File: config.mk
export PLATFORM = asap7
export DESIGN_NAME = cordic_credit_buffer_flat
export DESIGN_NICKNAME = d
export VERILOG_FILES = /design/src/rtl/cordic_pkg.sv /design/src/rtl/cordic_credit_buffer_if.sv /design/src/rtl/cordic_buf_mem.sv /design/src/rtl/cordic_credit_buffer.sv /design/src/flat_wrapper.sv
export SDC_FILE = /design/constraint.sdc
export NUM_CORES = 1
export LEC_CHECK = 0
export BUFFER_PORTS_ARGS = -buffer_cell BUFx2_ASAP7_75t_R
export CAP_MARGIN = 20
export CORE_MARGIN = 1
export CORE_UTILIZATION = 60
export CORNER = BC
export DETAILED_ROUTE_END_ITERATION = 8
export PLACE_DENSITY = 0.83
export SKIP_LAST_GASP = 1
export SYNTH_ARGS = -nofsm -noshare
export SYNTH_HDL_FRONTEND = slang
export SYNTH_SLANG_ARGS = --single-unit
export TNS_END_PERCENT = 5
File: constraint.sdc
# times in ps, capacitances in fF
create_clock -name clock -period 396 [get_ports clock]
set_input_delay 19.8 -clock clock [delete_from_list [all_inputs] [get_ports clock]]
set_output_delay 19.8 -clock clock [all_outputs]
set_load 0.5 [all_outputs]
File: src/rtl/cordic_pkg.sv
// Purpose: shared types and constants for the CORDIC result credit buffer.
// Latency: n/a (declarations only).
// Backpressure: n/a (declarations only).
package cordic_pkg;
   // Q4.8 result: 4 integer bits (sign included) and 8 fractional bits.
   localparam int CORDIC_VALUE_WIDTH = 12;
   localparam int CORDIC_FRAC_BITS   = 8;
   localparam int CORDIC_ID_WIDTH    = 8;

   typedef logic signed [CORDIC_VALUE_WIDTH-1:0] value_t;
endpackage

File: src/rtl/cordic_credit_buffer_if.sv
// Purpose: issue credit, pipeline result and consumer handshake bundle.
// Latency: n/a (wires only).
// Backpressure: only the out_valid/out_ready leg can stall; results cannot.
interface cordic_credit_buffer_if
   import cordic_pkg::*;
#(
   parameter int ID_WIDTH    = CORDIC_ID_WIDTH,
   parameter int VALUE_WIDTH = CORDIC_VALUE_WIDTH
) ();
   logic                          issue_req;
   logic                          issue_gnt;
   logic                          in_valid;
   logic signed [VALUE_WIDTH-1:0] in_value;
   logic [ID_WIDTH-1:0]           in_id;
   logic                          out_valid;
   logic                          out_ready;
   logic signed [VALUE_WIDTH-1:0] out_value;
   logic [ID_WIDTH-1:0]           out_id;

   // Upstream issuer, pipeline output and ray consumer as seen from outside.
   modport master (
      output issue_req, input issue_gnt,
      output in_valid, output in_value, output in_id,
      input out_valid, output out_ready, input out_value, input out_id
   );

   // The buffer itself.
   modport slave (
      input issue_req, output issue_gnt,
      input in_valid, input in_value, input in_id,
      output out_valid, input out_ready, output out_value, output out_id
   );
endinterface

File: src/rtl/cordic_buf_mem.sv
// Purpose: DEPTH x WIDTH storage, one synchronous write port, one async read port.
// Latency: write visible on read port the cycle after wr_en.
// Backpressure: none; the caller decides when writes happen.
module cordic_buf_mem
   import cordic_pkg::*;
#(
   parameter int DEPTH = 16,
   parameter int WIDTH = CORDIC_VALUE_WIDTH + CORDIC_ID_WIDTH
) (
   input  logic                     clock,
   input  logic                     wr_en,
   input  logic [$clog2(DEPTH)-1:0] wr_addr,
   input  logic [WIDTH-1:0]         wr_data,
   input  logic [$clog2(DEPTH)-1:0] rd_addr,
   output logic [WIDTH-1:0]         rd_data
);
   logic [WIDTH-1:0] mem [DEPTH];

   // Storage carries no reset; validity is tracked by the level counter.
   always_ff @(posedge clock) begin
      if (wr_en) mem[wr_addr] <= wr_data;
   end

   assign rd_data = mem[rd_addr];
endmodule

File: src/rtl/cordic_credit_buffer.sv
// Purpose: credit-gated output FIFO behind the fixed-latency CORDIC pipeline (optional tag check: CORDIC_BUF_ID_CHECK_EN).
// Latency: in_valid -> out_valid 1 cycle, FWFT head, no bypass.
// Backpressure: results are never stalled; issue_gnt withholds credit so every in-flight op has a slot.
module cordic_credit_buffer
   import cordic_pkg::*;
#(
   parameter int ID_WIDTH    = CORDIC_ID_WIDTH,
   parameter int VALUE_WIDTH = CORDIC_VALUE_WIDTH,
   parameter int DEPTH       = 16
) (
   input  logic                   clock,
   input  logic                   reset,
   cordic_credit_buffer_if.slave  bus,
   output logic [$clog2(DEPTH):0] level,
   output logic                   proto_err,
   output logic                   id_err
);
   localparam int AW = $clog2(DEPTH);
   localparam logic [AW:0]   DEPTH_L = (AW+1)'(DEPTH);
   localparam logic [AW:0]   ONE_L   = (AW+1)'(1);
   localparam logic [AW-1:0] PTR_ONE = AW'(1);

   logic [AW-1:0] wr_ptr, rd_ptr;
   logic [AW:0]   inflight;
   logic [AW+1:0] committed;
   logic          full, empty, pop, push, stray, ret, gnt;
   logic [ID_WIDTH+VALUE_WIDTH-1:0] rd_data;

   // Credits come from registered state only: a pop frees a slot for the next cycle, never this one.
   assign committed = {1'b0, level} + {1'b0, inflight};
   assign gnt       = !reset && bus.issue_req && (committed < (AW+2)'(DEPTH));
   assign bus.issue_gnt = gnt;

   assign full  = (level == DEPTH_L);
   assign empty = (level == '0);
   assign pop   = !empty && bus.out_ready;
   // A full buffer can still take a result when the head leaves in the same cycle.
   assign push  = bus.in_valid && (!full || pop);
   // A result with nothing in flight is a protocol fault; it is still stored but returns no credit.
   assign stray = bus.in_valid && (inflight == '0);
   assign ret   = bus.in_valid && !stray;

   cordic_buf_mem #(
      .DEPTH (DEPTH),
      .WIDTH (ID_WIDTH + VALUE_WIDTH)
   ) u_mem (
      .clock   (clock),
      .wr_en   (push),
      .wr_addr (wr_ptr),
      .wr_data ({bus.in_id, bus.in_value}),
      .rd_addr (rd_ptr),
      .rd_data (rd_data)
   );

   assign bus.out_valid = !empty;
   assign bus.out_value = empty ? '0 : rd_data[VALUE_WIDTH-1:0];
   assign bus.out_id    = empty ? '0 : rd_data[ID_WIDTH+VALUE_WIDTH-1:VALUE_WIDTH];

   // Pointer, occupancy, credit and sticky protocol-fault bookkeeping.
   always_ff @(posedge clock or posedge reset) begin
      if (reset) begin
         wr_ptr    <= '0;
         rd_ptr    <= '0;
         level     <= '0;
         inflight  <= '0;
         proto_err <= 1'b0;
      end else begin
         if (push) wr_ptr <= wr_ptr + PTR_ONE;
         if (pop)  rd_ptr <= rd_ptr + PTR_ONE;
         case ({push, pop})
            2'b10:   level <= level + ONE_L;
            2'b01:   level <= level - ONE_L;
            default: level <= level;
         endcase
         case ({gnt, ret})
            2'b10:   inflight <= inflight + ONE_L;
            2'b01:   inflight <= inflight - ONE_L;
            default: inflight <= inflight;
         endcase
         if (stray || (bus.in_valid && full && !pop)) proto_err <= 1'b1;
      end
   end

`ifdef CORDIC_BUF_ID_CHECK_EN
   logic [ID_WIDTH-1:0] exp_id;

   // Results must come back in issue order; every arriving result advances the expected tag.
   always_ff @(posedge clock or posedge reset) begin
      if (reset) begin
         exp_id <= '0;
         id_err <= 1'b0;
      end else if (bus.in_valid) begin
         exp_id <= exp_id + ID_WIDTH'(1);
         if (bus.in_id != exp_id) id_err <= 1'b1;
      end
   end
`else
   assign id_err = 1'b0;
`endif
endmodule
File: src/flat_wrapper.sv
// flat-port wrapper written by rule: the top's interface ports become plain ports
module cordic_credit_buffer_flat import cordic_pkg::*;
#(
   parameter int ID_WIDTH    = CORDIC_ID_WIDTH,
   parameter int VALUE_WIDTH = CORDIC_VALUE_WIDTH,
   parameter int DEPTH       = 16
)
  (clock, reset, level, proto_err, id_err, bus_issue_req, bus_issue_gnt, bus_in_valid, bus_in_value, bus_in_id, bus_out_valid, bus_out_ready, bus_out_value, bus_out_id);
  cordic_credit_buffer_if #(.ID_WIDTH(ID_WIDTH), .VALUE_WIDTH(VALUE_WIDTH)) bus_i ();
  input  logic clock;
  input  logic reset;
  output logic [$clog2(DEPTH):0] level;
  output logic proto_err;
  output logic id_err;
  input wire logic [$bits(bus_i.issue_req)-1:0] bus_issue_req;
  output wire logic [$bits(bus_i.issue_gnt)-1:0] bus_issue_gnt;
  input wire logic [$bits(bus_i.in_valid)-1:0] bus_in_valid;
  input wire logic [$bits(bus_i.in_value)-1:0] bus_in_value;
  input wire logic [$bits(bus_i.in_id)-1:0] bus_in_id;
  output wire logic [$bits(bus_i.out_valid)-1:0] bus_out_valid;
  input wire logic [$bits(bus_i.out_ready)-1:0] bus_out_ready;
  output wire logic [$bits(bus_i.out_value)-1:0] bus_out_value;
  output wire logic [$bits(bus_i.out_id)-1:0] bus_out_id;
  assign bus_i.issue_req = bus_issue_req;
  assign bus_issue_gnt = bus_i.issue_gnt;
  assign bus_i.in_valid = bus_in_valid;
  assign bus_i.in_value = bus_in_value;
  assign bus_i.in_id = bus_in_id;
  assign bus_out_valid = bus_i.out_valid;
  assign bus_i.out_ready = bus_out_ready;
  assign bus_out_value = bus_i.out_value;
  assign bus_out_id = bus_i.out_id;
  cordic_credit_buffer #(.ID_WIDTH(ID_WIDTH), .VALUE_WIDTH(VALUE_WIDTH), .DEPTH(DEPTH)) u_core (.clock(clock), .reset(reset), .bus(bus_i), .level(level), .proto_err(proto_err), .id_err(id_err));
endmodule
==> results of run 1 <==
[layout by cell type (no fill, tap or decap), drive strengths merged, types with 4 or more instances in the layout]
cell	n
INV	188
AND3	30
OA33	41
OA21	86
OR5	5
TIEHI	19
AND2	6
OR4	5
FA	4
AND4	5
BUF	208
NOR2	248
DFFASRHQN	19
NAND2	252
OR3	5
OR2	5
DFFHQN	320
OA211	160
XNOR2	9
AO21	243
[final cells by class]
class	instances	area share, %
clock buffer	62	3.638
inverter	188	3.404
multi-input combinational	1118	44.69
sequential	339	41.46
tap	144	1.732
tie	20	0.3608
timing repair buffer	146	4.721
[sequential cells by signal, summed over array words and instances (netlist names)]
name,flops
u_core.proto_err,1
u_core.level,5
u_core.wr_ptr,4
u_core.u_mem.mem,320
u_core.inflight,5
u_core.rd_ptr,4
[final timing paths]
kind	endpoint	start
max in group asynchronous	u_core.inflight[2]	reset
setup reg to reg	u_core.inflight[3]	u_core.level[3]
hold reg to reg	u_core.inflight[4]	u_core.inflight[4]
setup / recovery	bus_out_id[0]	u_core.rd_ptr[1]
min in group asynchronous	u_core.rd_ptr[3]	reset
hold / removal	u_core.u_mem.mem[12][10]	bus_in_value[10]
[critical path, stage by stage (launching register included)]
cell and delay (ps):
DFFASRHQNx1_ASAP7_75t_R 88, BUFx6f_ASAP7_75t_R 40, NAND2x1_ASAP7_75t_R 23, OA211x2_ASAP7_75t_R 22, OA33x2_ASAP7_75t_R 20, AND3x1_ASAP7_75t_R 21
BUFx2_ASAP7_75t_R 15
[power groups by stage]
| stage | registers, mW | clock network (mW) | logic, mW |
|---|---|---|---|
| after floorplan | 3.07 | 0 | 2.97 |
| after global placement | 3.15 | 0 | 3.23 |
| after detailed placement | 3.16 | 0 | 3.27 |
| after CTS | 3.12 | 0.992 | 3.31 |
| after global routing | 3.16 | 1.03 | 3.47 |
| final | 3.12 | 0.990 | 3.33 |
[logic make-up (layout without fill, tap and decap cells)]
family,count (synthesis),count (layout),synth area share (%)
other cells,2,20,0.03815
buf+inv,344,396,8.882
simple gates,563,563,21.64
xor+xnor,12,12,0.8520
flops,339,339,43.83
compound gates,539,539,24.40
fa+ha+maj,4,4,0.3561
[layer usage]
layer  vias to the layer above  share of wire (%)  track usage [%]
M6                           0               0.20                0
M7                           -                  0                0
M5                           3                2.6            2.674
M2                        8454                 38            28.67
M1                        6053                  -                -
M3                         957                 48            23.32
M4                         118                 11            2.502
[metrics by stage]
stage | utilization, % | cells | hold WS (ps) | cell area, sq um
after global placement | 60.36 | 1888 | 44.46 | 228.7
after floorplan | - | 1821 | 23.38 | 230.1
after CTS | 63.80 | 2008 | 0.03494 | 241.8
after detailed placement | 60.36 | 1888 | 44.59 | 228.7
final | 63.98 | 2017 | 3.525 | 242.5
after global routing | 63.98 | 2017 | 0.3200 | 242.5
==> summary by stage, run 1 <==
Worst setup path
The worst setup path is of the flop to output pin kind. For the worst flop-to-flop path, the logic depth is 10. The critical-path maximum fanout is 56. The worst setup path is captured at an output pin. For the worst setup path, the data arrival time is ~340 ps. The setup slack of the most critical reg-to-reg path is 87 ps. The type of origin of the critical path is a flop. The worst endpoint required time is between 300 and 400 ps.

Clock network
After clock tree synthesis, the flow added hold-fix buffers numbering 58. Buffers inserted during clock tree synthesis total 40. The tree is rooted in a BUFx4_ASAP7_75t_R. The post-CTS setup buffer count is 0.

The clock tree from TritonCTS is done. The longest clock path from root to sink contains 3 buffers. The clock net in this run drives a total of 339 sinks. The H-tree was split into 2 levels. Clock-pin slew was measured on the worst setup and hold paths at between 10 and 15 ps. Once the clock tree was built, the resizer swapped 0 gates to a different size. For the worst-skew pair, the clock arrives at the later sink with an insertion delay of roughly 74 ps.

Pwr
In this run the static leakage power is roughly 140 nW. The power after layout is ~7.4 mW. Combinational logic burns 44.7% of the power. Of the total power, registers draw 42.0%.

Dividing total power by cell area gives a power density of 30680 mW/mm^2. The largest voltage drop on the vdd net is 0.007930 V. Net switching is 33.01% of the power. The clock network fraction of design power is 13.3%. The net switching power is 2.455 mW. Cell internal power was estimated by the tool at 4.983 mW.

Logic synthesis
The most common cell in the synthesized netlist is DFFHQNx1_ASAP7_75t_R. The share of synthesized area occupied by flip-flops and latches is 43.83%. After synthesis, the netlist uses 37 different library cells.

Synthesis inferred 339 register bits. The count of mapped cells out of synthesis is 1803. The async set-or-reset flop fraction in the synthesized netlist is 5.605%.

In this run the mean area of a mapped cell was about 0.13 sq um. For this run, the number of Yosys warnings is 1. The main flop type after synthesis is DFFHQNx1_ASAP7_75t_R. The post-synthesis cell type with the largest combined area is DFFHQNx1_ASAP7_75t_R. Ranked by instance count, the synthesized netlist is headed by DFFHQNx1_ASAP7_75t_R, NAND2x1_ASAP7_75t_R, NOR2x1_ASAP7_75t_R. The synthesized cell area is around 230 sq um.

The share of synthesized area in the top cell type comes to 40.69%. After synthesis, the cell types taking the most area are DFFHQNx1_ASAP7_75t_R, NAND2x1_ASAP7_75t_R, NOR2x1_ASAP7_75t_R, AO21x1_ASAP7_75t_R, OA211x2_ASAP7_75t_R.

Global routing
The maximum number of pins on one net before global-route repair is 84. The first global-routing pass estimated 7026 um of wire. For this run the aggregate overflow at the end of global routing stands at 0. The number of global-route vias before repair is 13890. Global routing consumed, over all layers together, 11.70% of the routing resources.

Timing
The hold violation count in the final report is 0. For the finished layout, the period the worst path requires is 356.7 ps. At the pin with the least slew margin, the transition time is 195.6 ps. Setup violations remaining at the end of the flow were counted as 0. The number of slew-limit violations in the final report is 0. The worst-case headroom to the max-slew limit is 38.87%.

After layout, the worst path uses 90.08% of the clock period. Setup repair after global routing left no endpoint under its margin. Setup slack closes at 39.27 ps.

Static timing analysis puts the maximum clock frequency at 2803 MHz. The worst-case clock skew is 5.587 ps. For the final routed database, the setup TNS stands at 0 ps.

Min path
The worst hold path class is input pin to flop. The worst hold path was traced through 4 stages.

Layout
The area used by multi-input combinational logic is 108.3 sq um. Counting the fill cells in the layout gives 1885. The number of antenna diodes in the final layout is 0. After the last flow step, the layout net total stands at 1882.

Summing all flip-flop and latch instances after layout gives 100.5 sq um. The area growth from synthesis to layout is 5.729%. The share of final-layout standard cells stronger than drive strength 1 is 27.92%.

Floorplanning
The horizontal extent of the die is 21.55 um. The initial utilization of the core area, before any placement, comes to roughly 60%. For this design the top-level I/O count stands at 54. In this run the vertical extent of the chip is around 22 um. The core outline area is between 300 and 400 sq um.

The floorplan step defined a die boundary enclosing 464.4 sq um. After floorplanning, the core was divided into between 70 and 80 placement rows.

Job
Max-cap violations in this run came to 0.

Route
The final routed wire length divided by cell count is 2.229 um. The count of TritonRoute iterations in the first routing pass is 6. In the routed design, unresolved DRC markers number 0. Summed over all nets, wire length on M4 after detailed routing comes to about 520 um. Using the TritonRoute via totals, the vias-per-cell ratio works out to 7.727.

The aggregate routed wire length is roughly 4500 um. After detailed routing, the M3 layer carries approximately 2200 um of wire. The post-route antenna net violation count is 0. For this block, wires on M2 add up to 1696 um. The detailed router's first-iteration violation count is around 440. Across all layers, the routed design uses 15590 vias.

Status
The run finished with clean final reports.

Placement
Prior to clock tree synthesis, the placed netlist has a worst setup slack of approximately 90 ps. The global placement routability congestion is 0.5530. The post-DP HPWL is 2484 um. The port buffer count is 52.
Power figures use the tool's default switching activity.
==> run 2: changes to the inputs <==
--- a/config.mk
+++ b/config.mk
@@ -5,12 +5,13 @@
 export SDC_FILE = /design/constraint.sdc
 export NUM_CORES = 1
 export LEC_CHECK = 0
-export BUFFER_PORTS_ARGS = -buffer_cell BUFx2_ASAP7_75t_R
+export BUFFER_PORTS_ARGS = -buffer_cell BUFx4_ASAP7_75t_R
 export CAP_MARGIN = 20
 export CORE_MARGIN = 1
 export CORE_UTILIZATION = 60
 export CORNER = BC
 export DETAILED_ROUTE_END_ITERATION = 8
+export HOLD_SLACK_MARGIN = 8.0
 export PLACE_DENSITY = 0.83
 export SKIP_LAST_GASP = 1
 export SYNTH_ARGS = -nofsm -noshare
==> summary by stage, run 2 (same netlist as run 1, synthesis figures left out) <==
Clock network
The number of buffers between clock root and the deepest sink is 3 (unchanged). The number of clock buffers inserted by TritonCTS came to 40 (unchanged). The TritonCTS sink count is 339 (unchanged). The maximum level of the CTS H-tree is 2 (unchanged). The source-to-sink clock delay at the later pin of the worst-skew pair is 73 ps (about the same). The register clock-pin slew on the reported worst setup and hold paths is 12 ps (-2 ps). TritonCTS built the clock tree. In this run the clock root is driven by a BUFx4_ASAP7_75t_R.

Worst setup path
The type of origin of the critical path is a flop. The capture instance of the worst register-to-register path is u_core.inflight[3]. The data arrival time at the worst-slack endpoint came to 349 ps (+12 ps). The startpoint identified for the worst register-to-register timing path is u_core.level[3]. The worst endpoint required time is 376 ps (about the same). By startpoint and endpoint, the worst setup path is classified as flop to output pin. STA classifies the critical path endpoint as an output pin.

The depth of the worst register-to-register path is 10 (unchanged). The setup slack of the most critical reg-to-reg path is 86 ps (about the same). The critical-path maximum fanout is 150 (+170%).

Global routing
The maximum number of pins on one net before global-route repair is 151 (+80%). The global-route wire length before repair was 7049 um (+0.33%). The aggregate global routing overflow is 0 (unchanged). The number of global-route vias before repair is 14090 (+1.4%). The global router's overall resource usage came to 11.72% (+0.025 points).

Floorplanning
The die boundary height came to 21.55 um (unchanged). The placement row count is 72 (unchanged). The horizontal extent of the die is 21.55 um (unchanged).

The core outline area is 379.0 sq um (unchanged). The die area was 464.4 sq um (unchanged). The I/O pin count is 54 (unchanged). The initial cell density of the core is 60.51% (unchanged).

Pwr
The sequential group share of total power is 40.7% (-1.3 points). The leakage dissipation is 146.2 nW (+2.9%). The part of the power in combinational logic came to 45.4% (+0.7 points). The net switching power is 2.470 mW (+0.61%). The clock network fraction of design power is 14.0% (+0.7 points). The internal power of the cells is 5.191 mW (+4.2%).

The total power divided by cell area was 31040 mW/mm^2 (+1.2%). The switching part of the total power came to 32.24% (-0.76 points). The largest voltage drop on the vdd net is 0.01535 V (+94%).

Layout
The net count reported at finish was 1898 (+0.85%). Leaving out fill and tap cells, the most frequent cell in the layout is DFFHQNx1_ASAP7_75t_R. The number of diodes is 0 (unchanged). In the layout the commonest cells are DFFHQNx1_ASAP7_75t_R, NAND2x1_ASAP7_75t_R, NOR2x1_ASAP7_75t_R. The share of final-layout standard cells stronger than drive strength 1 is 28.87% (+0.95 points). From synthesis to final layout, the design area changed by 7.630%.

The number of flip-flops in the largest register is 320 (unchanged). The largest register by flop count is u_core.u_mem.mem. In the final layout, the registers with the most flip-flops are u_core.u_mem.mem x320, u_core.inflight x5, u_core.level x5.

Timing
The number of slew-limit violations in the final report is 0 (unchanged). The worst-case clock skew is 4.457 ps (-1.130 ps). Setup repair after global routing left no endpoint under its margin. The total of endpoints with negative setup slack in the final report was 0 (unchanged).

The ratio of final minimum period to clock period is 93.03% (+2.9 points). The time the worst path needs with I/O delays and setup came to 368.4 ps (+11.68 ps). The accumulated negative setup slack came to 0 ps (unchanged).

The hold violation count in the final report is 0 (unchanged). The worst-case headroom to the max-slew limit came to 39.64% (+0.77 points). The upper clock frequency limit is 2714 MHz (-3.2%).

The worst hold slack after final layout was 13.02 ps (+9.492 ps). The measured slew at the worst slew-check pin came to 193.2 ps (-2.461 ps).

Placement
The port buffer count is 52 (unchanged). The global placement routability congestion was 0.5469 (-1.1%). The post-DP HPWL was 2469 um (-0.64%).

Route
The count of unresolved DRC violations after routing is 0 (unchanged). The total number of vias is 15600 (+0.12%). The via density per instance is 7.642 (-1.1%). The final routed wire length divided by cell count is 2.191 um (-1.7%). The aggregate routed wire length was 4474 um (-0.47%). The detailed router's first-iteration violation count is 427 (-3.4%). The count of TritonRoute iterations in the first routing pass is 4 (-2).

The post-route antenna net violation count is 0 (unchanged).

Min path
The worst hold path class is input pin to flop. The startpoint identified for the worst hold timing path is bus_out_ready. The hold-critical path depth came to 6 (+2). The endpoint of the worst hold-timing path is u_core.rd_ptr[0].

Job
The max-cap violation count is 0 (unchanged).

Status
The flow ran to the end, and the final reports show no timing, DRC or antenna violations.
-- run 2: cell count changes in the layout (fill, tap and decap cells not counted), sizes merged --
cell and delta:
INV +1, BUF +24
-- run 2: how the worst max path moves through the flow --
stage | from | endpoint | slack, ps | cells past startpoint
6_report | u_core.rd_ptr[1] | bus_out_id[0] | 28 | 5
5_1_grt | u_core.rd_ptr[1] | bus_out_id[0] | 15 | 5
4_1_cts | u_core.rd_ptr[0] | bus_out_id[0] | 43 | 5
3_5_place_dp | u_core.level[3] | u_core.inflight[3] | 90 | 10
3_3_place_gp | u_core.level[3] | u_core.inflight[3] | 99 | 10
2_1_floorplan | u_core.level[3] | u_core.inflight[3] | 108 | 10
-- run 2: area by class of cell --
class	instances	area (sq um)
clock buffer	70	9.929
clock inverter	1	0.1166
fill	1866	132.2
inverter	188	8.252
multi-input combinational	1118	108.3
sequential	339	100.5
tap	144	4.199
tie	20	0.8748
timing repair buffer	162	14.58
-- run 2: layer usage --
layer	global-route usage [%]	wire [um]
M7	0	0
M6	0	0
M5	1.794	82
M4	2.891	561
M3	24.21	2180
M2	28.17	1649
-- run 2: what timing repair did --
action                    4_1_cts  5_1_grt
hold endpoints to repair      349        1
setup buffers                   0        0
resized for setup               0        0
hold buffers                   91        1
-- run 2: critical path: stages, from the launching register on --
cell	delay (ps)
DFFASRHQNx1_ASAP7_75t_R	64
BUFx24_ASAP7_75t_R	35
OA211x2_ASAP7_75t_R	54
OA33x2_ASAP7_75t_R	30
AND3x1_ASAP7_75t_R	16
BUFx4_ASAP7_75t_R	20
-- run 2: power groups by stage --
| stage | sequential (mW) | clock (mW) | combinational [mW] |
|---|---|---|---|
| finish | 3.12 | 1.07 | 3.47 |
| global route | 3.15 | 1.12 | 3.62 |
| CTS | 3.12 | 1.07 | 3.44 |
| detailed placement | 3.15 | 0 | 3.36 |
| global placement | 3.14 | 0 | 3.33 |
| floorplan | 3.07 | 0 | 2.97 |
-- run 2: stage by stage --
step	total power [mW]	std cells	util, %	area (sq um)	setup slack (ps)
3_5_place_dp	6.511	1879	60.71	230.1	90.22
6_report	7.661	2042	65.13	246.8	27.59
5_1_grt	7.891	2042	65.13	246.8	15.41
2_1_floorplan	6.045	1821	-	230.1	107.5
3_3_place_gp	6.471	1879	60.71	230.1	98.60
4_1_cts	7.627	2041	65.11	246.7	43.13
==> run 3: changes to the inputs <==
--- a/config.mk
+++ b/config.mk
@@ -5,9 +5,9 @@
 export SDC_FILE = /design/constraint.sdc
 export NUM_CORES = 1
 export LEC_CHECK = 0
+export ABC_AREA = 1
 export BUFFER_PORTS_ARGS = -buffer_cell BUFx4_ASAP7_75t_R
 export CAP_MARGIN = 20
-export CORE_MARGIN = 1
 export CORE_UTILIZATION = 60
 export CORNER = BC
 export DETAILED_ROUTE_END_ITERATION = 8
==> constraint.sdc (replaced) <==
# times in ps, capacitances in fF
create_clock -name clock -period 375 [get_ports clock]
set_input_delay 18.75 -clock clock [delete_from_list [all_inputs] [get_ports clock]]
set_output_delay 18.75 -clock clock [all_outputs]
set_load 0.5 [all_outputs]
==> summary by stage, run 3 <==
Layout
The number of diodes is 0 (unchanged). The area used by sequential logic in the layout is 100.5 sq um (unchanged). In the final layout, the registers with the most flip-flops are u_core.u_mem.mem x320, u_core.inflight x5, u_core.level x5.

More flip-flops sit in one register than any other, and that register is u_core.u_mem.mem. The number of flip-flops in the largest register is 320 (unchanged). The net count reported at finish is 1852 (-2.4%).

The number of inserted filler cells in the final layout was 2001 (+7.2%). The area used by multi-input combinational logic is 120.1 sq um (+11%). The share of final-layout standard cells stronger than drive strength 1 is 32.88% (+4.0 points). In the layout the commonest cells are NAND2x1_ASAP7_75t_R, AO21x1_ASAP7_75t_R, OA21x2_ASAP7_75t_R, DFFHQNx1_ASAP7_75t_R, BUFx2_ASAP7_75t_R.

The total non-filler cell area in the finished layout is 252.3 sq um (+2.2%). The most common cell after layout, fill and taps aside is NAND2x1_ASAP7_75t_R. The area growth from synthesis to layout is 6.734%. The utilization of the core after routing came to 64.60% (-0.53 points).

Logic synthesis
The async set-or-reset flop fraction in the synthesized netlist was 5.605% (unchanged). By area, the combinational part of the netlist is dominated by compound AO/OA/AOI/OAI gates. The fraction of synthesized cell area taken by the top area cell type is 39.47% (-1.2 points).

For this run, the leading register cell type out of synthesis is DFFHQNx1_ASAP7_75t_R. The synthesized cell area is 236.4 sq um (+3.1%). The adder-cell share of the synthesized area was 0.3454% (-0.011 points). The mean instance size in the synthesized netlist is 0.1359 sq um (+6.8%). The share of synthesized area occupied by flip-flops and latches is 42.52% (-1.3 points). The number of synthesis warnings is 1 (unchanged).

The compound-cell area share of the yosys netlist is 33.39% (+9.0 points). The count of distinct cell types in the synthesized netlist is 26 (-30%). The count of mapped cells out of synthesis is 1740 (-3.5%). By count the netlist is led by NAND2x1_ASAP7_75t_R, AO21x1_ASAP7_75t_R, DFFHQNx1_ASAP7_75t_R, OA21x2_ASAP7_75t_R, AOI21x1_ASAP7_75t_R. The post-synthesis simple-gate area fraction is 16.17% (-5.5 points). The xor/xnor share of the synthesized area was 0.8819% (+0.030 points). The most common cell in the synthesized netlist is NAND2x1_ASAP7_75t_R. By area the synthesized netlist is led by DFFHQNx1_ASAP7_75t_R, OA21x2_ASAP7_75t_R, NAND2x1_ASAP7_75t_R, AO21x1_ASAP7_75t_R, AOI21x1_ASAP7_75t_R. The post-synthesis cell type with the largest combined area is DFFHQNx1_ASAP7_75t_R. The flip-flop and latch count after synthesis is 339 (unchanged).

Floorplanning
The initial cell density of the core came to 60.52% (about the same). The die boundary height is 21.85 um (+1.4%). The I/O pin count is 54 (unchanged). The placement row count is 73 (+1.4%).

The core outline area is 390.6 sq um (+3.1%). The horizontal extent of the die is 21.85 um (+1.4%). The die area is 477.4 sq um (+2.8%).

Pwr
The leakage dissipation is 147.3 nW (+0.72%). The power after layout is 8.185 mW (+6.8%). The largest voltage drop on the vdd net is 0.008537 V (-44%). The total power divided by cell area is 32440 mW/mm^2 (+4.5%).

Placement
The post-place instance area is 236.7 sq um (+2.9%). The post-DP HPWL is 2847 um (+15%). The port buffer count came to 52 (unchanged). The worst slack at placement is 72.75 ps (-17.48 ps). The global placement routability congestion is 0.5545 (+1.4%).

Worst setup path
The depth of the worst register-to-register path is 11 (+1). The critical-path maximum fanout is 109 (-27%). The startpoint of the lowest-slack register-to-register path is u_core.level[2]. The data arrival time at the worst-slack endpoint was 341 ps (-8 ps). The worst setup path is captured at an output pin. The setup slack of the most critical reg-to-reg path is 72 ps (-15 ps). The worst setup path is launched from a flop. The capture instance of the worst register-to-register path is u_core.level[3]. The worst endpoint required time came to 356 ps (-20 ps). The critical path start-end classification is flop to output pin.

Global routing
The aggregate global routing overflow is 0 (unchanged). The number of global-route vias before repair was 14470 (+2.7%). The maximum number of pins on one net before global-route repair is 110 (-27%).

The global router's overall resource usage is 11.79% (+0.070 points). The global-route wire length before repair is 7409 um (+5.1%).

Clock network
The clock root buffer is BUFx4_ASAP7_75t_R. The maximum level of the CTS H-tree is 2 (unchanged). The register clock-pin slew on the reported worst setup and hold paths is 12 ps (about the same).

The clock tree from TritonCTS is done. The source-to-sink clock delay at the later pin of the worst-skew pair is 74 ps (about the same). The number of buffers between clock root and the deepest sink is 3 (unchanged). The TritonCTS sink count was 339 (unchanged). The number of clock buffers inserted by TritonCTS was 39 (-2.5%). The post-CTS setup buffer count is 0 (unchanged).

Route
The detailed router's first-iteration violation count came to 270 (-37%). The post-route antenna net violation count is 0 (unchanged). The aggregate routed wire length is 4687 um (+4.8%). The final routed wire length divided by cell count is 2.349 um (+7.2%).

The total number of vias is 15840 (+1.5%). The M4 routed wirelength came to 490 um (-13%). The M3 wire length was 2344 um (+7.5%). The via density per instance is 7.939 (+3.9%).

The count of unresolved DRC violations after routing is 0 (unchanged). The M2 routed wirelength after detailed routing was 1773 um (+7.5%). The count of TritonRoute iterations in the first routing pass is 4 (unchanged).

Timing
The ratio of final minimum period to clock period is 95.90%. The smallest clock period supported by the final layout is computed as around 360 ps. Setup repair after global routing left no endpoint under its margin. The worst-case clock skew is 5.227 ps (+0.7703 ps). The worst-case headroom to the max-slew limit is 28.18% (-11 points). The accumulated negative setup slack came to 0 ps (unchanged). The post-layout worst setup margin is 15.37 ps (-12.22 ps).

The upper clock frequency limit is 2781 MHz. The hold violation count in the final report is 0 (unchanged). The total of endpoints with negative setup slack in the final report is 0 (unchanged). The number of slew-limit violations in the final report is 0 (unchanged).

The measured slew at the worst slew-check pin is 229.8 ps (+36.66 ps).

Min path
The worst hold path class is input pin to asynchronous set/reset pin.

Status
The flow ran to the end, and the final reports show no timing, DRC or antenna violations.

Job
The max-cap violation count was 0 (unchanged).
-- run 3: cell count changes in the layout (fill, tap and decap cells not counted), sizes merged, moves of 79 or more --
cell	delta
AO21	+79
AOI21	+104
INV	-153
NAND2	+94
NOR2	-233
OA21	+234
OA211	-160
-- run 3: timing repair --
item / CTS / global route
hold buffers: 88 / 2
gates resized for setup: 0 / 0
endpoints found under the hold margin: 352 / 10
-- run 3: layout make-up --
type	instances	share of cell area (%)
tap	146	1.687
inverter	32	0.5778
tie	20	0.3467
multi-input combinational	1209	47.58
clock inverter	4	0.1156
sequential	339	39.83
timing repair buffer	182	6.390
clock buffer	63	3.467
-- run 3: worst max-delay path by stage --
stage / startpoint / endpoint / slack [ps] / cells after the start
final: u_core.rd_ptr[0] / bus_out_id[6] / 15 / 7
after global routing: u_core.rd_ptr[0] / bus_out_value[9] / 16 / 7
after CTS: u_core.rd_ptr[0] / bus_out_value[2] / 52 / 8
after detailed placement: u_core.level[2] / u_core.level[3] / 73 / 11
after global placement: u_core.level[2] / u_core.level[3] / 75 / 11
after floorplan: u_core.level[1] / u_core.level[3] / 89 / 11
-- run 3: routing by layer --
layer | share of wire, % | track usage, % | vias up
M7 | 0 | 0 | -
M6 | 0 | 0 | 0
M5 | 1.7 | 1.802 | 0
M4 | 10 | 1.968 | 99
M3 | 50 | 24.64 | 935
M2 | 38 | 28.75 | 8803
M1 | - | - | 6001
-- run 3: power by group --
group | total, mW | switching (mW) | internal, mW
combinational | 4.08 | 1.90 | 2.18
sequential | 3.05 | 0.486 | 2.57
clock | 1.05 | 0.482 | 0.570
-- run 3: cells by family (layout without fill, tap and decap cells) --
group                    count (synthesis)  in the layout
AO/OA/AOI/OAI                          797            797
XOR/XNOR                                13             13
AND/OR/NAND/NOR                        395            395
adder cells (fa/ha/maj)                  4              4
other                                    2             20
flip-flops                             339            339
buffers and inverters                  190            281
-- run 3: worst max-delay path: stages (launching register included) --
cell and delay, ps:
DFFASRHQNx1_ASAP7_75t_R 53, BUFx6f_ASAP7_75t_R 30, AO21x1_ASAP7_75t_R 43, AO21x1_ASAP7_75t_R 19
AOI21x1_ASAP7_75t_R 10, OAI21x1_ASAP7_75t_R 10, AOI21x1_ASAP7_75t_R 12, BUFx4_ASAP7_75t_R 22
-- run 3: through the flow --
stage / hold slack [ps] / instances
after floorplan: 16.62 / 1758
after global placement: 37.49 / 1838
after detailed placement: 37.46 / 1838
after CTS: 8.018 / 1993
after global routing: 9.893 / 1995
final: 12.87 / 1995
